==> src/rtl/draw_arbiter.sv <==
// rtl/draw_arbiter.sv - draw request arbiter/sequencer for the superpixel writer; optional DRAW_ARB_RR_EN selects round-robin
module draw_arbiter #(
    parameter int NUM_REQ        = 3,
    parameter int SPIXEL_X_WIDTH = 5,
    parameter int SPIXEL_Y_WIDTH = 5,
    parameter int COLOR_ID_WIDTH = 8,
    parameter int DONE_TIMEOUT   = 20000
) (
    input  logic                                clk,
    input  logic                                rst_n,
    input  logic [NUM_REQ-1:0]                  req_vld,
    input  logic [NUM_REQ*SPIXEL_X_WIDTH-1:0]   req_x,
    input  logic [NUM_REQ*SPIXEL_Y_WIDTH-1:0]   req_y,
    input  logic [NUM_REQ*COLOR_ID_WIDTH-1:0]   req_color,
    output logic [NUM_REQ-1:0]                  req_ack,
    output logic [NUM_REQ-1:0]                  req_done,
    output logic [SPIXEL_X_WIDTH-1:0]           dp_x,
    output logic [SPIXEL_Y_WIDTH-1:0]           dp_y,
    output logic [COLOR_ID_WIDTH-1:0]           dp_data,
    output logic                                dp_vld,
    input  logic                                dp_done,
    output logic                                busy,
    output logic                                timeout
);

    localparam int IDX_W = $clog2(NUM_REQ);
    localparam int CNT_W = $clog2(DONE_TIMEOUT + 1);
    localparam logic [CNT_W-1:0] CNT_LAST = CNT_W'(DONE_TIMEOUT - 1);

    typedef enum logic [1:0] {
        ST_IDLE  = 2'd0,
        ST_ISSUE = 2'd1,
        ST_WAIT  = 2'd2
    } state_t;

    state_t                      state_q, state_d;
    logic [IDX_W-1:0]            gnt_q, gnt_d;
    logic [CNT_W-1:0]            cnt_q, cnt_d;
    logic [SPIXEL_X_WIDTH-1:0]   dp_x_q, dp_x_d;
    logic [SPIXEL_Y_WIDTH-1:0]   dp_y_q, dp_y_d;
    logic [COLOR_ID_WIDTH-1:0]   dp_data_q, dp_data_d;
    logic                        dp_vld_q, dp_vld_d;
    logic [NUM_REQ-1:0]          req_ack_q, req_ack_d;
    logic [NUM_REQ-1:0]          req_done_q, req_done_d;
    logic                        busy_q, busy_d;
    logic                        timeout_q, timeout_d;

    logic [IDX_W-1:0]            win_idx;

`ifdef DRAW_ARB_RR_EN
    logic [IDX_W-1:0]            ptr_q, ptr_d;
    int                          cand;

    // Round-robin winner: scan from the slot after the last grant, wrapping once
    always_comb begin
        win_idx = '0;
        cand    = 0;
        for (int off = NUM_REQ; off >= 1; off--) begin
            cand = (int'(ptr_q) + off) % NUM_REQ;
            if (req_vld[cand]) begin
                win_idx = IDX_W'(cand);
            end
        end
    end
`else
    // Fixed-priority winner: lowest asserted index
    always_comb begin
        win_idx = '0;
        for (int i = NUM_REQ - 1; i >= 0; i--) begin
            if (req_vld[i]) begin
                win_idx = IDX_W'(i);
            end
        end
    end
`endif

    // Next-state and registered-output logic for IDLE -> ISSUE -> WAIT sequencing
    always_comb begin
        state_d    = state_q;
        gnt_d      = gnt_q;
        cnt_d      = cnt_q;
        dp_x_d     = dp_x_q;
        dp_y_d     = dp_y_q;
        dp_data_d  = dp_data_q;
        dp_vld_d   = 1'b0;
        req_ack_d  = '0;
        req_done_d = '0;
        timeout_d  = 1'b0;
`ifdef DRAW_ARB_RR_EN
        ptr_d      = ptr_q;
`endif
        case (state_q)
            ST_IDLE: begin
                if (|req_vld) begin
                    state_d   = ST_ISSUE;
                    gnt_d     = win_idx;
                    dp_x_d    = req_x[int'(win_idx) * SPIXEL_X_WIDTH +: SPIXEL_X_WIDTH];
                    dp_y_d    = req_y[int'(win_idx) * SPIXEL_Y_WIDTH +: SPIXEL_Y_WIDTH];
                    dp_data_d = req_color[int'(win_idx) * COLOR_ID_WIDTH +: COLOR_ID_WIDTH];
                    dp_vld_d  = 1'b1;
                    req_ack_d = NUM_REQ'(1) << win_idx;
`ifdef DRAW_ARB_RR_EN
                    ptr_d     = win_idx;
`endif
                end
            end
            ST_ISSUE: begin
                state_d = ST_WAIT;
                cnt_d   = '0;
            end
            ST_WAIT: begin
                // A completion on the expiry cycle wins over the timeout
                if (dp_done) begin
                    state_d    = ST_IDLE;
                    req_done_d = NUM_REQ'(1) << gnt_q;
                end else if (cnt_q == CNT_LAST) begin
                    state_d    = ST_IDLE;
                    req_done_d = NUM_REQ'(1) << gnt_q;
                    timeout_d  = 1'b1;
                end else begin
                    cnt_d = cnt_q + CNT_W'(1);
                end
            end
            default: begin
                state_d = ST_IDLE;
            end
        endcase
        busy_d = (state_d != ST_IDLE);
    end

    // State and output registers; reset clears everything including an in-flight draw
    always_ff @(posedge clk or negedge rst_n) begin
        if (!rst_n) begin
            state_q    <= ST_IDLE;
            gnt_q      <= '0;
            cnt_q      <= '0;
            dp_x_q     <= '0;
            dp_y_q     <= '0;
            dp_data_q  <= '0;
            dp_vld_q   <= 1'b0;
            req_ack_q  <= '0;
            req_done_q <= '0;
            busy_q     <= 1'b0;
            timeout_q  <= 1'b0;
        end else begin
            state_q    <= state_d;
            gnt_q      <= gnt_d;
            cnt_q      <= cnt_d;
            dp_x_q     <= dp_x_d;
            dp_y_q     <= dp_y_d;
            dp_data_q  <= dp_data_d;
            dp_vld_q   <= dp_vld_d;
            req_ack_q  <= req_ack_d;
            req_done_q <= req_done_d;
            busy_q     <= busy_d;
            timeout_q  <= timeout_d;
        end
    end

`ifdef DRAW_ARB_RR_EN
    // Round-robin pointer; starting at the last index makes requester 0 first after reset
    always_ff @(posedge clk or negedge rst_n) begin
        if (!rst_n) begin
            ptr_q <= IDX_W'(NUM_REQ - 1);
        end else begin
            ptr_q <= ptr_d;
        end
    end
`endif

    assign req_ack  = req_ack_q;
    assign req_done = req_done_q;
    assign dp_x     = dp_x_q;
    assign dp_y     = dp_y_q;
    assign dp_data  = dp_data_q;
    assign dp_vld   = dp_vld_q;
    assign busy     = busy_q;
    assign timeout  = timeout_q;

endmodule
==> config.mk <==
export PLATFORM = asap7
export DESIGN_NAME = draw_arbiter
export DESIGN_NICKNAME = d
export VERILOG_FILES = /design/src/rtl/draw_arbiter.sv
export SDC_FILE = /design/constraint.sdc
export NUM_CORES = 1
export LEC_CHECK = 0
export BUFFER_PORTS_ARGS = -buffer_cell BUFx2_ASAP7_75t_R
export CAP_MARGIN = 20
export CORE_ASPECT_RATIO = 1.1
export CORE_MARGIN = 1.2
export CORE_UTILIZATION = 36
export CORNER = BC
export CTS_CLUSTER_DIAMETER = 20
export CTS_CLUSTER_SIZE = 28
export DETAILED_ROUTE_END_ITERATION = 8
export SYNTH_ARGS = -nofsm -noshare
export SYNTH_HDL_FRONTEND = slang
export SYNTH_SLANG_ARGS = --single-unit
==> constraint.sdc <==
# times in ps, capacitances in fF
create_clock -name clk -period 600 [get_ports clk]
set_clock_uncertainty 10 [all_clocks]
set_input_delay 60 -clock clk [delete_from_list [all_inputs] [get_ports clk]]
set_output_delay 60 -clock clk [all_outputs]
set_load 3 [all_outputs]
==> asap7_excerpts/config.mk <==
# Some lines of asap7/config.mk
# The design's config.mk overrides what is set with ?=.
export DONT_USE_CELLS          = *x1p*_ASAP7* *xp*_ASAP7*
export DONT_USE_CELLS          += SDF* ICG*
export PLACE_DENSITY ?= 0.60
export MIN_ROUTING_LAYER       ?= M2
export MIN_CLK_ROUTING_LAYER   ?= M4
export MAX_ROUTING_LAYER       ?= M7
==> asap7_excerpts/tech.lef <==
# Some lines of asap7/lef/asap7_tech_1x_201209.lef
LAYER M2
  TYPE ROUTING ;
  DIRECTION HORIZONTAL ;
  WIDTH 0.018 ;
  PITCH 0.045 0.036 ;
END M2
LAYER M3
  TYPE ROUTING ;
  DIRECTION VERTICAL ;
  PITCH 0.036 ;
  WIDTH 0.018 ;
END M3
LAYER M4
  TYPE ROUTING ;
  DIRECTION HORIZONTAL ;
  PITCH 0.048 ;
  WIDTH 0.024 ;
END M4
LAYER M5
  TYPE ROUTING ;
  DIRECTION VERTICAL ;
  PITCH 0.048 ;
  WIDTH 0.024 ;
END M5
LAYER M6
  TYPE ROUTING ;
  DIRECTION HORIZONTAL ;
  PITCH 0.064 ;
  WIDTH 0.032 ;
END M6
LAYER M7
  TYPE ROUTING ;
  DIRECTION VERTICAL ;
  PITCH 0.064 ;
  WIDTH 0.032 ;
  TYPE ROUTING ;
  DIRECTION VERTICAL ;
END M7
# Some lines of asap7/lef/asap7sc7p5t_28_R_1x_220121a.lef
SITE asap7sc7p5t
  CLASS CORE ;
  SIZE 0.054 BY 0.270 ;
END asap7sc7p5t
==> asap7_excerpts/setRC.tcl <==
# Some lines of asap7/setRC.tcl
# Resistance in kohm and capacitance in fF, per um of wire. Final timing uses extracted values instead.
set_layer_rc -layer M2 -resistance 4.62311E-02 -capacitance 1.84542E-01
set_layer_rc -layer M3 -resistance 3.63251E-02 -capacitance 1.53955E-01
set_layer_rc -layer M4 -resistance 2.03083E-02 -capacitance 1.89434E-01
set_layer_rc -layer M5 -resistance 1.93005E-02 -capacitance 1.71593E-01
set_layer_rc -layer M6 -resistance 1.18619E-02 -capacitance 1.76146E-01
set_layer_rc -layer M7 -resistance 1.25311E-02 -capacitance 1.47030E-01
set_wire_rc -signal -resistance 3.23151E-02 -capacitance 1.73323E-01
set_wire_rc -clock -resistance 5.13971E-02 -capacitance 1.44549E-01
==> asap7_excerpts/cells.lib <==
/* Excerpt of the cell library that the flow read, with its values unchanged. Cells: for some kinds
   of gate, the type with the most instances after synthesis of run 1. It also covers part of the
   worst setup path after synthesis of run 1. Delay tables are given for some arcs of that path.
   Units and nominal conditions, the same in each file, are given once. Other cells, attributes and
   tables are omitted. */
/* asap7/lib/NLDM/asap7sc7p5t_AO_RVT_FF_nldm_211120.lib.gz */
library (asap7sc7p5t_AO_RVT_FF_nldm_211120) {
  delay_model : table_lookup;
  capacitive_load_unit (1,ff);
  leakage_power_unit : "1pW";
  time_unit : "1ps";
  voltage_unit : "1V";
  nom_temperature : 0;
  nom_voltage : 0.77;
  operating_conditions (PVT_0P77V_0C) {
    process : 1;
    temperature : 0;
    voltage : 0.77;
  }
  cell (AOI21x1_ASAP7_75t_R) {
    area : 0.11664;
    leakage_power () {
      value : 80.7926;
    }
    pin (Y) {
      direction : output;
      function : "(!A1 * !B) + (!A2 * !B)";
      max_capacitance : 23.04;
    }
    pin (A1) {
      direction : input;
      capacitance : 1.23979;
      rise_capacitance : 1.22328;
      fall_capacitance : 1.23979;
    }
    pin (A2) {
      direction : input;
      capacitance : 1.08977;
      rise_capacitance : 1.08884;
      fall_capacitance : 1.08977;
    }
    pin (B) {
      direction : input;
      capacitance : 1.24162;
      rise_capacitance : 1.24162;
      fall_capacitance : 1.23913;
    }
  }
}
/* asap7/lib/NLDM/asap7sc7p5t_INVBUF_RVT_FF_nldm_220122.lib.gz */
library (asap7sc7p5t_INVBUF_RVT_FF_nldm_211120) {
  lu_table_template (delay_template_7x7_x1) {
    variable_1 : input_net_transition;
    variable_2 : total_output_net_capacitance;
  }
  cell (BUFx6f_ASAP7_75t_R) {
    area : 0.1458;
    pin (Y) {
      direction : output;
      function : "A";
      max_capacitance : 184.32;
      timing () {
        related_pin : "A";
        timing_sense : positive_unate;
        timing_type : combinational;
        cell_fall (delay_template_7x7_x1) {
          index_1 ("5, 10, 20, 40, 80, 160, 320");
          index_2 ("2.88, 5.76, 11.52, 23.04, 46.08, 92.16, 184.32");
          values ( \
            "11.6621, 13.293, 16.0337, 20.8956, 30.1405, 48.369, 84.7359", \
            "13.3651, 14.9841, 17.745, 22.5971, 31.841, 50.0699, 86.4332", \
            "16.4406, 18.0847, 20.795, 25.6444, 34.9128, 53.1437, 89.5148", \
            "20.8547, 22.59, 25.426, 30.38, 39.6808, 57.9089, 94.2168", \
            "27.0463, 28.9333, 31.9833, 37.1106, 46.4456, 64.7215, 101.006", \
            "35.7222, 37.8226, 41.1084, 46.4533, 55.8543, 74.0139, 110.301", \
            "48.2373, 50.5824, 54.2681, 60.1279, 69.7688, 87.9994, 124.265" \
          );
        }
      }
    }
    pin (A) {
      direction : input;
      capacitance : 1.33316;
      rise_capacitance : 1.33316;
      fall_capacitance : 1.32962;
    }
  }
  cell (INVx1_ASAP7_75t_R) {
    area : 0.04374;
    leakage_power () {
      value : 32.6162;
    }
    pin (Y) {
      direction : output;
      function : "!A";
      max_capacitance : 46.08;
    }
    pin (A) {
      direction : input;
      capacitance : 0.683716;
      rise_capacitance : 0.683678;
      fall_capacitance : 0.683716;
    }
  }
}
/* asap7/lib/NLDM/asap7sc7p5t_SIMPLE_RVT_FF_nldm_211120.lib.gz */
library (asap7sc7p5t_SIMPLE_RVT_FF_nldm_250407) {
  lu_table_template (delay_template_7x7) {
    variable_1 : input_net_transition;
    variable_2 : total_output_net_capacitance;
  }
  cell (NOR2x2_ASAP7_75t_R) {
    area : 0.1458;
    pin (Y) {
      direction : output;
      function : "(!A * !B)";
      max_capacitance : 92.16;
      timing () {
        related_pin : "A";
        timing_sense : negative_unate;
        timing_type : combinational;
        cell_rise (delay_template_7x7) {
          index_1 ("5, 10, 20, 40, 80, 160, 320");
          index_2 ("1.44, 2.88, 5.76, 11.52, 23.04, 46.08, 92.16");
          values ( \
            "6.8297, 8.7579, 12.5229, 19.9704, 34.7929, 64.4084, 123.62", \
            "8.0315, 10.0268, 13.8147, 21.2859, 36.1249, 65.7731, 124.969", \
            "9.58337, 11.9701, 16.1739, 23.7155, 38.6001, 68.2467, 127.481", \
            "11.6661, 14.6001, 19.6314, 28.2149, 43.3857, 73.1102, 132.35", \
            "14.1402, 18.0453, 24.4266, 34.8936, 52.2971, 82.6742, 142.055", \
            "16.9904, 22.2108, 30.758, 44.065, 65.2626, 100.323, 161.283", \
            "20.6604, 27.5909, 38.731, 56.3035, 83.4551, 126.25, 196.536" \
          );
        }
      }
    }
    pin (A) {
      direction : input;
      capacitance : 2.10831;
      rise_capacitance : 2.03878;
      fall_capacitance : 2.10831;
    }
    pin (B) {
      direction : input;
      capacitance : 2.22658;
      rise_capacitance : 2.22658;
      fall_capacitance : 2.22236;
    }
  }
}
/* asap7/lib/NLDM/asap7sc7p5t_SEQ_RVT_FF_nldm_220123.lib */
library (asap7sc7p5t_SEQ_RVT_FF_nldm_220123) {
  lu_table_template (delay_template_7x7) {
    variable_1 : input_net_transition;
    variable_2 : total_output_net_capacitance;
  }
  cell (DFFASRHQNx1_ASAP7_75t_R) {
    area : 0.37908;
    leakage_power () {
      value : 190.671;
    }
    pin (QN) {
      direction : output;
      function : "IQN";
      max_capacitance : 46.08;
      timing () {
        related_pin : "CLK";
        timing_sense : non_unate;
        timing_type : rising_edge;
        cell_fall (delay_template_7x7) {
          index_1 ("5, 10, 20, 40, 80, 160, 320");
          index_2 ("0.72, 1.44, 2.88, 5.76, 11.52, 23.04, 46.08");
          values ( \
            "36.5224, 40.4407, 46.7566, 56.3899, 71.9257, 99.6584, 153.253", \
            "38.0546, 41.9779, 48.2945, 57.9249, 73.4601, 101.169, 154.744", \
            "40.8568, 44.7739, 51.0991, 60.73, 76.2625, 103.966, 157.508", \
            "45.0069, 48.9207, 55.2367, 64.8754, 80.4174, 108.155, 161.747", \
            "50.5199, 54.4289, 60.7485, 70.3828, 85.9414, 113.695, 167.257", \
            "57.7569, 61.6462, 67.9493, 77.5765, 93.1119, 120.851, 174.49", \
            "66.8251, 70.6945, 76.9778, 86.5942, 102.135, 129.85, 183.41" \
          );
        }
      }
    }
    pin (CLK) {
      direction : input;
      capacitance : 0.503152;
      rise_capacitance : 0.503152;
      fall_capacitance : 0.502958;
    }
    pin (D) {
      direction : input;
      capacitance : 0.623429;
      rise_capacitance : 0.623429;
      fall_capacitance : 0.620511;
    }
    pin (RESETN) {
      direction : input;
      capacitance : 0.802909;
      rise_capacitance : 0.802909;
      fall_capacitance : 0.800303;
    }
    pin (SETN) {
      direction : input;
      capacitance : 1.16446;
      rise_capacitance : 1.16211;
      fall_capacitance : 1.16446;
    }
    ff (IQN,IQNN) {
      clear : "!SETN";
      clocked_on : "CLK";
      next_state : "!D";
      preset : "!RESETN";
    }
  }
}
-- Yosys cells after proc, flatten, opt, wreduce, memory -nomap -nowiden
Cells that the tools add are included.
- eq/ne operators: 5
- shifts and indexed selects: 5
- reductions and logical operators: 6
- multiply operators: 1
- add/subtract/negate cells: 1
- multiplexer cells: 20
- operators with widths (cell ; count):
    indexed part select 15 x 32 -> 5 bit ; 1
    2-to-1 mux 15 bit ; 2
    one-hot mux 15 bit (2 select lines) ; 1
    indexed part select 24 x 6 -> 8 bit ; 1
    adder 15 x 1 -> 15 bit, second input constant ; 1
    == test 15 bit, second input constant ; 1
    2-to-1 mux 3 bit ; 5
    indexed part select 15 x 6 -> 5 bit ; 1
    2-to-1 mux 2 bit ; 6
    one-hot mux 2 bit (3 select lines) ; 1
    left shift 1 x 2 -> 3 bit, first input constant ; 2
    multiplier 2 x 3 -> 5 bit, second input constant ; 1
    2-to-1 mux 1 bit ; 5
    != test 2 bit, second input constant ; 2
    nonzero test 2 bit ; 2
    AND reduction 3 bit ; 1
    OR reduction 3 bit ; 1
    == test 2 x 1 -> 1 bit, second input constant ; 1
    == test 2 bit, second input constant ; 1
    logical NOT 2 bit ; 1
    AND reduction 2 bit ; 1
- register bits: 46
- output and inout bits: 27
- input bits: 60
- word-level logic and storage cells: 49

-- Depth between registers and ports, before layout
Gate-level depths: netlist of run 1.
- word-level depth: 6
- mapped depth: 7
- depth with buffers taken out: 6

-- Least setup slack after synthesis of run 1
OpenSTA, ideal clock, no wires.
- path kind: register -> register
- from: register cnt_q[0]
- to: register cnt_q[7]
- library setup time: 14.6 ps
- path slack: 389.7 ps
- cell stages (with the launch flop): 8
- clock period less this slack: 210.3 ps
- arrival: 185.7 ps
- path buffers: 2
- cell sequence: DFFASRHQNx1 > OR5x1 > BUFx6f > NOR2x2 > AO21x2 > BUFx6f > AO22x2 > AO21x2
- cells in the longest elaborated chain, start to end: 4
- elaborated cells between the ends (all ways): 7
- those cells by class: add/sub (1); eq/ne (2); mux (3); reduce/logical (1)
- ends and longest elaborated chain (what ; RTL line ; source):
    start, declared ; 38 ; logic [CNT_W-1:0] cnt_q, cnt_d;
    start signal, assigned ; 148 ; cnt_q <= cnt_d;
    adder 15 x 1 -> 15 bit ; 121 ; cnt_d = cnt_q + CNT_W'(1);
    2-to-1 mux 15 bit ; 116 ; end else if (cnt_q == CNT_LAST) begin
    2-to-1 mux 15 bit ; 113 ; if (dp_done) begin
    one-hot mux 15 bit (2 select lines) ; 92 ; case (state_q)
Parallel ways exist; a longest one is shown, timed or not. The select of a mux whose other input is x is not followed.
A chain may end at the register's enable or synchronous reset.

-- The excerpt's cells in the synthesized netlist of run 1
- instances and area (cell type ; count ; area of all instances (sq um)):
    DFFASRHQNx1 ; 45 ; 17.059
    INVx1 ; 45 ; 1.968
    AOI21x1 ; 38 ; 4.432
    BUFx6f ; 3 ; 0.437
    NOR2x2 ; 1 ; 0.146
    other types (30) ; 158 ; 15.294
    total ; 290 ; 39.337

-- Cell delays on the worst setup path before layout of run 1
OpenSTA, ideal clock, no wires.
- path kind: register -> register
- clock arrival at the launching flip-flop: 0.0 ps
- arcs (cell type ; arc ; edges ; input transition (ps) ; load capacitance (fF) ; arc delay (ps) ; output arrival (ps)):
    DFFASRHQNx1 ; CLK to QN ; rise to fall ; 0.0 ; 4.64 ; 51.1 ; 51.1
    OR5x1 ; E to Y ; fall to fall ; 35.2 ; 1.33 ; 38.3 ; 89.4
    BUFx6f ; A to Y ; fall to fall ; 15.1 ; 6.67 ; 17.0 ; 106.4
    NOR2x2 ; A to Y ; fall to rise ; 9.2 ; 3.07 ; 10.1 ; 116.5
    AO21x2 ; A1 to Y ; rise to rise ; 14.3 ; 3.62 ; 20.3 ; 136.8
    BUFx6f ; A to Y ; rise to rise ; 15.1 ; 8.61 ; 17.2 ; 154.0
    AO22x2 ; A2 to Y ; rise to rise ; 12.1 ; 0.64 ; 17.5 ; 171.5
    AO21x2 ; A2 to Y ; rise to rise ; 6.8 ; 0.62 ; 14.2 ; 185.7
- arrival: 185.7 ps
- required time: 575.4 ps
- path slack: 389.7 ps

==> metrics.md, run 1 <==
| Metric | Value |
|---|---|
| Final Hold Fails | 0 |
| Largest net degree at the start of global routing | 46 |
| Die width | 12.4 um |
| Total setup violations reported at the end of the flow | 0 |
| Antenna diode count | 0 |
| Mean Syn Cell Area | 0.136 um2 |
| Slowest cell on the critical path | INVx1_ASAP7_75t_R |
| H-tree depth reported by CTS | 2 |
| Proportion of power drawn by the clock network | 13.8% |
| Number of search-and-repair iterations in the first detailed-routing pass | 4 |
| Area of the core | 107 um2 |
| Number of resized instances in the post-cts repair step | 0 |
| Worst Hold Depth | 2 |
| R2r setup slk | 326 ps |
| RSZ-0062 raised after global routing | no |
| Final non-filler cell total | 491 |
| Number of hold buffers added after cts | 0 |
| Count of buffers added by post-CTS timing repair for setup | 0 |
| Delay contributed by the slowest stage of the critical path | 80 ps |
| Library cell used as clock root buffer | BUFx4_ASAP7_75t_R |
| Number of design rule violations left after detail routing | 0 |
| Class of the most critical hold timing path | in -> reg |
| Fin worst setup slack | 326 ps |
| First-pass GRT wire length | 1340 um |
| Effective utilization at floorplan | 36.9% |
| Final-stage net count | 470 |
| Final Slew Violations | 0 |
| Fillcell total | 604 |
| Vias | 3040 |
| Power Density | 9320 mW/mm2 |
| I/O Pins | 87 |
| Synth warn | 1 |
| Critical path buffer and inverter count | 1 |
| Int Pwr | 0.260 mW |
| Biggest fanout along the worst timing path | 21 |
| Cell Rows | 40 |
| Final Instance Area | 49.1 um2 |
| Final worst-path cycle share | 45.7% |
| Standard cell area after detailed placement | 48.3 um2 |
| Placement Setup Slack | 304 ps |
| Fin crit period | 274 ps |
| Sort of element at the start of the critical path | register |
| Sequential cell area in the final layout | 17.1 um2 |
| RD Place Congestion | 0.517 |
| Gate count after technology mapping | 290 |
| Final ANT Viol Nets | 0 |
| Worst slew margin | 34.3% |
| Combined area of the multi-input logic cells | 18.5 um2 |
| Routed len/inst | 1.72 um |
| Number of synthesized register bits | 45 |
| Arrival time reported for the critical path endpoint | 294 ps |
| Worst Reg2Reg Path Length in Cells | 3 |
| DIE AREA | 165 um2 |
| CP top delay family | compound AO/OA/AOI/OAI gates |
| Number of buffers on the longest clock path | 2 |
| Worst EP required | 620 ps |
| Kind of end point of the critical path | register |
| Sequential area share after synthesis | 43.4% |
| Post-Route Utilization | 46.0% |
| Share of cells above drive strength 1 | 35.3% |
| Summed negative setup slack over all endpoints | 0 ps |
| Number of buffers created by CTS | 5 |
| Switching pwr | 0.198 mW |
| Fraction of power spent switching nets | 43.2% |
| Worst vdd ir | 2.57 mV |
| CTS tree | done |
| Syn Std Cell Area | 39.3 um2 |
| Cell-by-cell listing of the critical path | OA211x2, INVx1, AO21x1 |
| Final hold slack | 16.3 ps |
| Number of placed instances with taps included | 483 |
| Measured slew at the worst slew-check pin | 210 ps |
| Total track usage | 6.26% |
| Clock edge transition at the registers on the reported setup and hold paths | 20 ps |
| Total wirelength of the detailed-routed design | 845 um |
| Global-route congestion overflow total | 0 |
| Clock latency on the worst-skew pair | 43 ps |
| Area added between synthesis and finish | 24.8% |
| Number of violations reported at the end of detailed-routing iteration 0 | 89 |
| Vias/cell | 6.19 |
| Critical path class | reg -> reg |
| Number of maximum-capacitance constraint violations | 0 |
| Count of unique library cells instantiated by Yosys | 35 |
| Sequential power share | 39.8% |
| Input/output buffers | 86 |
| Clock sink count | 45 |
| Run status | completed |
| Final Power | 0.458 mW |
| Dpl hpwl | 646 um |
| WP depth | 3 |
| Vias in the first global route | 2892 |
| Die height | 13.4 um |
| Peak clock frequency supported by timing | 3650 MHz |
| Part of the power in combinational logic | 46.4% |
| Leakage power total | 23.0 nW |
[layout make-up]
class	instances	area share (%)
multi-input combinational	178	37.6
sequential	45	34.7
timing repair buffer	86	12.8
tap	80	4.75
inverter	49	4.54
tie	45	4.01
clock buffer	6	1.19
clock inverter	2	0.356
[layout by cell type (no fill, tap or decap)]
cell,instances
AND2x2_ASAP7_75t_R,7
AND2x4_ASAP7_75t_R,1
AND3x1_ASAP7_75t_R,28
AND4x1_ASAP7_75t_R,3
AND4x2_ASAP7_75t_R,1
AND5x1_ASAP7_75t_R,2
AO21x1_ASAP7_75t_R,7
AO21x2_ASAP7_75t_R,4
AO221x1_ASAP7_75t_R,4
AO22x2_ASAP7_75t_R,1
AOI21x1_ASAP7_75t_R,38
AOI22x1_ASAP7_75t_R,2
BUFx2_ASAP7_75t_R,87
BUFx4_ASAP7_75t_R,5
DFFASRHQNx1_ASAP7_75t_R,45
INVx1_ASAP7_75t_R,45
INVx2_ASAP7_75t_R,2
INVx3_ASAP7_75t_R,3
INVx5_ASAP7_75t_R,1
NAND2x1_ASAP7_75t_R,22
NAND2x2_ASAP7_75t_R,1
NOR2x1_ASAP7_75t_R,8
NOR2x2_ASAP7_75t_R,1
OA211x2_ASAP7_75t_R,20
OA21x2_ASAP7_75t_R,2
OAI21x1_ASAP7_75t_R,5
OR2x2_ASAP7_75t_R,2
OR3x1_ASAP7_75t_R,5
OR3x2_ASAP7_75t_R,5
OR4x1_ASAP7_75t_R,5
OR4x2_ASAP7_75t_R,1
OR5x1_ASAP7_75t_R,2
OR5x2_ASAP7_75t_R,1
TIEHIx1_ASAP7_75t_R,45
[power groups by stage]
| stage | Sequential [mW] | Clock [mW] | Combinational (mW) |
|---|---|---|---|
| 4_1_cts | 0.183 | 0.0643 | 0.215 |
| 2_1_floorplan | 0.173 | 0 | 0.174 |
| 5_1_grt | 0.185 | 0.0676 | 0.224 |
| 3_5_place_dp | 0.185 | 0 | 0.215 |
| 3_3_place_gp | 0.185 | 0 | 0.213 |
| 6_report | 0.182 | 0.0630 | 0.212 |
[routing by layer]
metal / vias up / wire, um / global-route usage [%]
M7: - / 0 / 0
M2: 1644 / 286 / 12.8
M4: 49 / 98 / 3.62
M1: 1184 / - / -
M6: 0 / 0 / 0
M3: 163 / 414 / 12.1
M5: 0 / 45 / 2.43
[path summary, 6_finish.rpt]
path	start	end
setup / recovery	dp_vld	gnt_q[0]
hold / removal	req_vld[0]	req_ack[0]
setup reg to reg	dp_vld	gnt_q[0]
hold reg to reg	dp_data[7]	dp_data[7]
max in group asynchronous	rst_n	cnt_q[4]
min in group asynchronous	rst_n	cnt_q[13]
[kinds of logic after synthesis]
family                 Yosys count  synth area share (%)
AND/OR/NAND/NOR                 95                  22.6
AO/OA/AOI/OAI                   83                  24.4
buffers and inverters           66                  9.53
flip-flops                      45                  43.4
other                            1                 0.111
[cells in the mapped netlist (all sizes together)]
cell type	count	area share [%]
AOI22	2	0.74
AND4	4	1.1
AND3	28	6.2
OR4	6	1.6
AND2	8	1.9
AO22	1	0.37
OA21	2	0.52
OA211	20	5.9
AO21	11	2.6
BUF	17	3.9
TIEHI	1	0.11
AND5	2	0.59
NAND2	23	5.3
INV	49	5.7
OR5	3	0.93
OR2	2	0.44
DFFASRHQN	45	43
NOR2	9	2.1
AO221	4	1.5
OR3	10	2.4
AOI21	38	11
OAI21	5	1.5
[flip-flops by register name, summed over array words and instances, names as in the netlist, 2 cells and up]
register	count
cnt_q	15
dp_data	8
dp_x	5
dp_y	5
gnt_q	2
req_ack	3
req_done	3
Power figures use the tool's default switching activity.
==> inputs of run 2 (changes only) <==
==> constraint.sdc (replaced) <==
# times in ps, capacitances in fF
create_clock -name clk -period 261 [get_ports clk]
set_clock_uncertainty 10 [all_clocks]
set_input_delay 26.1 -clock clk [delete_from_list [all_inputs] [get_ports clk]]
set_output_delay 26.1 -clock clk [all_outputs]
set_load 3 [all_outputs]
==> run 2 against run 1 <==
Routed wire length increased by 3.9%. Final cell count is 8.8% higher. Highest routed layer unchanged. Non-clock buffer count up 43. Largest cell class unchanged. First-iteration DRC count is 24% lower. Worst hold slack worse by 16 ps. Worst setup slack worse by 300 ps.
==> metrics.md, run 2 (same netlist as run 1, synthesis figures left out) <==
| Metric | Value |
|---|---|
| R2r setup slk | 29 ps |
| Start of the worst register-to-register path | cnt_q[1] |
| Routed len/inst | 1.64 um |
| Area added between synthesis and finish | 34.0% |
| Number of design rule violations left after detail routing | 0 |
| Final Hold Fails | 0 |
| DIE AREA | 165 um2 |
| I/O Pins | 87 |
| Library cell used as clock root buffer | BUFx4_ASAP7_75t_R |
| Vias | 3205 |
| Class of the most critical hold timing path | in -> async |
| Number of maximum-capacitance constraint violations | 0 |
| Most common library cell in the layout ignoring fill and taps | BUFx2_ASAP7_75t_R |
| M3 WL post-DR | 433 um |
| Biggest fanout along the worst timing path | 13 |
| Area of the core | 107 um2 |
| Clock edge transition at the registers on the reported setup and hold paths | 20 ps |
| Leakage power total | 25.7 nW |
| Commonest cells after routing, fill and taps aside | BUFx2_ASAP7_75t_R (120), INVx1_ASAP7_75t_R (45), DFFASRHQNx1_ASAP7_75t_R (45), TIEHIx1_ASAP7_75t_R (45), AOI21x1_ASAP7_75t_R (38) |
| Fraction of power spent switching nets | 40.3% |
| First-pass GRT wire length | 1440 um |
| Final Slew Violations | 0 |
| Final-stage net count | 513 |
| Total wirelength of the detailed-routed design | 878 um |
| M4 Wirelength | 93 um |
| Number of buffers created by CTS | 5 |
| Effective utilization at floorplan | 36.9% |
| Final worst-path cycle share | 89.1% |
| Number of search-and-repair iterations in the first detailed-routing pass | 3 |
| Vias in the first global route | 3162 |
| Int Pwr | 0.685 mW |
| Final ANT Viol Nets | 0 |
| Number of hold buffers added after cts | 28 |
| H-tree depth reported by CTS | 2 |
| Max reg flops | 15 |
| RD Place Congestion | 0.526 |
| Peak clock frequency supported by timing | 4300 MHz |
| Summed negative setup slack over all endpoints | 0 ps |
| Worst EP required | 282 ps |
| Global-route congestion overflow total | 0 |
| RSZ-0062 raised after global routing | no |
| Die width | 12.4 um |
| Arrival time reported for the critical path endpoint | 254 ps |
| Die height | 13.4 um |
| Vias/cell | 6.00 |
| Dpl hpwl | 672 um |
| Critical path class | reg -> reg |
| Number of buffers on the longest clock path | 2 |
| Number of violations reported at the end of detailed-routing iteration 0 | 68 |
| Power Density | 21800 mW/mm2 |
| Run status | completed |
| Clock sink count | 45 |
| Standard cell area after detailed placement | 49.1 um2 |
| WL M2 | 303 um |
| Sort of element at the start of the critical path | register |
| CTS tree | done |
| Part of the power in combinational logic | 48.1% |
| Proportion of power drawn by the clock network | 16.8% |
| Worst slew margin | 53.6% |
| Worst vdd ir | 5.69 mV |
| Worst Reg2Reg Path Length in Cells | 5 |
| Antenna diode count | 0 |
| Register with the most flip-flops | cnt_q |
| Clock latency on the worst-skew pair | 44 ps |
| Worst reg2reg path endpoint | cnt_q[3] |
| Final Instance Area | 52.7 um2 |
| Share of cells above drive strength 1 | 41.4% |
| Input/output buffers | 86 |
| Count of buffers added by post-CTS timing repair for setup | 0 |
| Highest metal layer used by the detailed router | M5 |
| Largest net degree at the start of global routing | 46 |
| Measured slew at the worst slew-check pin | 148 ps |
| Cell Rows | 40 |
| Switching pwr | 0.462 mW |
| Kind of end point of the critical path | register |
| Total setup violations reported at the end of the flow | 0 |
| Sequential power share | 35.1% |
| Number of resized instances in the post-cts repair step | 0 |
| Total track usage | 6.70% |
| Fin crit period | 232 ps |
## run 2: changes by cell type in the layout (fill, tap and decap cells not counted)
| cell | previous run | this run |
|---|---|---|
| INVx5_ASAP7_75t_R | 1 | 0 |
| BUFx2_ASAP7_75t_R | 87 | 120 |
| BUFx3_ASAP7_75t_R | 0 | 9 |
| BUFx12_ASAP7_75t_R | 0 | 1 |
| BUFx8_ASAP7_75t_R | 0 | 2 |
| INVx3_ASAP7_75t_R | 3 | 2 |
## run 2: how the worst max path moves through the flow
| stage | startpoint | to | slack (ps) | depth (start not counted) |
|---|---|---|---|---|
| 2_1_floorplan | cnt_q[0] | cnt_q[7] | 51 | 7 |
| 3_3_place_gp | cnt_q[1] | cnt_q[3] | 35 | 5 |
| 3_5_place_dp | cnt_q[1] | cnt_q[3] | 33 | 5 |
| 4_1_cts | cnt_q[1] | cnt_q[3] | 31 | 5 |
| 5_1_grt | cnt_q[1] | cnt_q[3] | 24 | 5 |
| 6_report | cnt_q[1] | cnt_q[3] | 29 | 5 |
## run 2: cell type report
cell class | instances | area (um2)
clock buffers | 8 | 1.09
fillers | 640 | 54.0
inverters | 49 | 2.23
multi-input cells | 178 | 18.5
flip-flops and latches | 45 | 17.1
well taps | 80 | 2.33
tie cells | 45 | 1.97
repair buffers | 129 | 9.54
## run 2: through the flow
| step | power [mW] | setup slack, ps | hold WS [ps] | std cells | util, % |
|---|---|---|---|---|---|
| after CTS | 1.15 | 31.2 | 0.118 | 528 | 49.0 |
| after detailed placement | 0.936 | 33.4 | 29.4 | 492 | 46.0 |
| final | 1.15 | 28.6 | 0.508 | 534 | 49.4 |
| after global routing | 1.19 | 23.9 | 0.0816 | 534 | 49.4 |
| after global placement | 0.933 | 35.4 | 29.1 | 492 | 46.0 |
| after floorplan | 0.799 | 50.7 | -0.803 | 334 | - |
## run 2: power by group through the flow
| stage | clock [mW] | combinational, mW | sequential, mW |
|---|---|---|---|
| after floorplan | 0 | 0.400 | 0.399 |
| after global placement | 0 | 0.525 | 0.408 |
| after detailed placement | 0 | 0.526 | 0.409 |
| after CTS | 0.193 | 0.553 | 0.403 |
| after global routing | 0.202 | 0.583 | 0.408 |
| final | 0.193 | 0.552 | 0.402 |
## run 2: worst max-delay path, cell delays in order, from the launching register on
cell	delay [ps]
DFFASRHQNx1_ASAP7_75t_R	57
OR5x1_ASAP7_75t_R	54
NOR2x2_ASAP7_75t_R	16
AO21x2_ASAP7_75t_R	32
AND2x4_ASAP7_75t_R	25
AO221x1_ASAP7_75t_R	22
## run 2: per-layer routing
layer  vias to the layer above  global-route usage [%]
M7                           -                       0
M6                           0                       0
M5                           0                    2.85
M4                          48                    3.79
M3                         165                    13.2
M2                        1722                    13.2
M1                        1270                       -
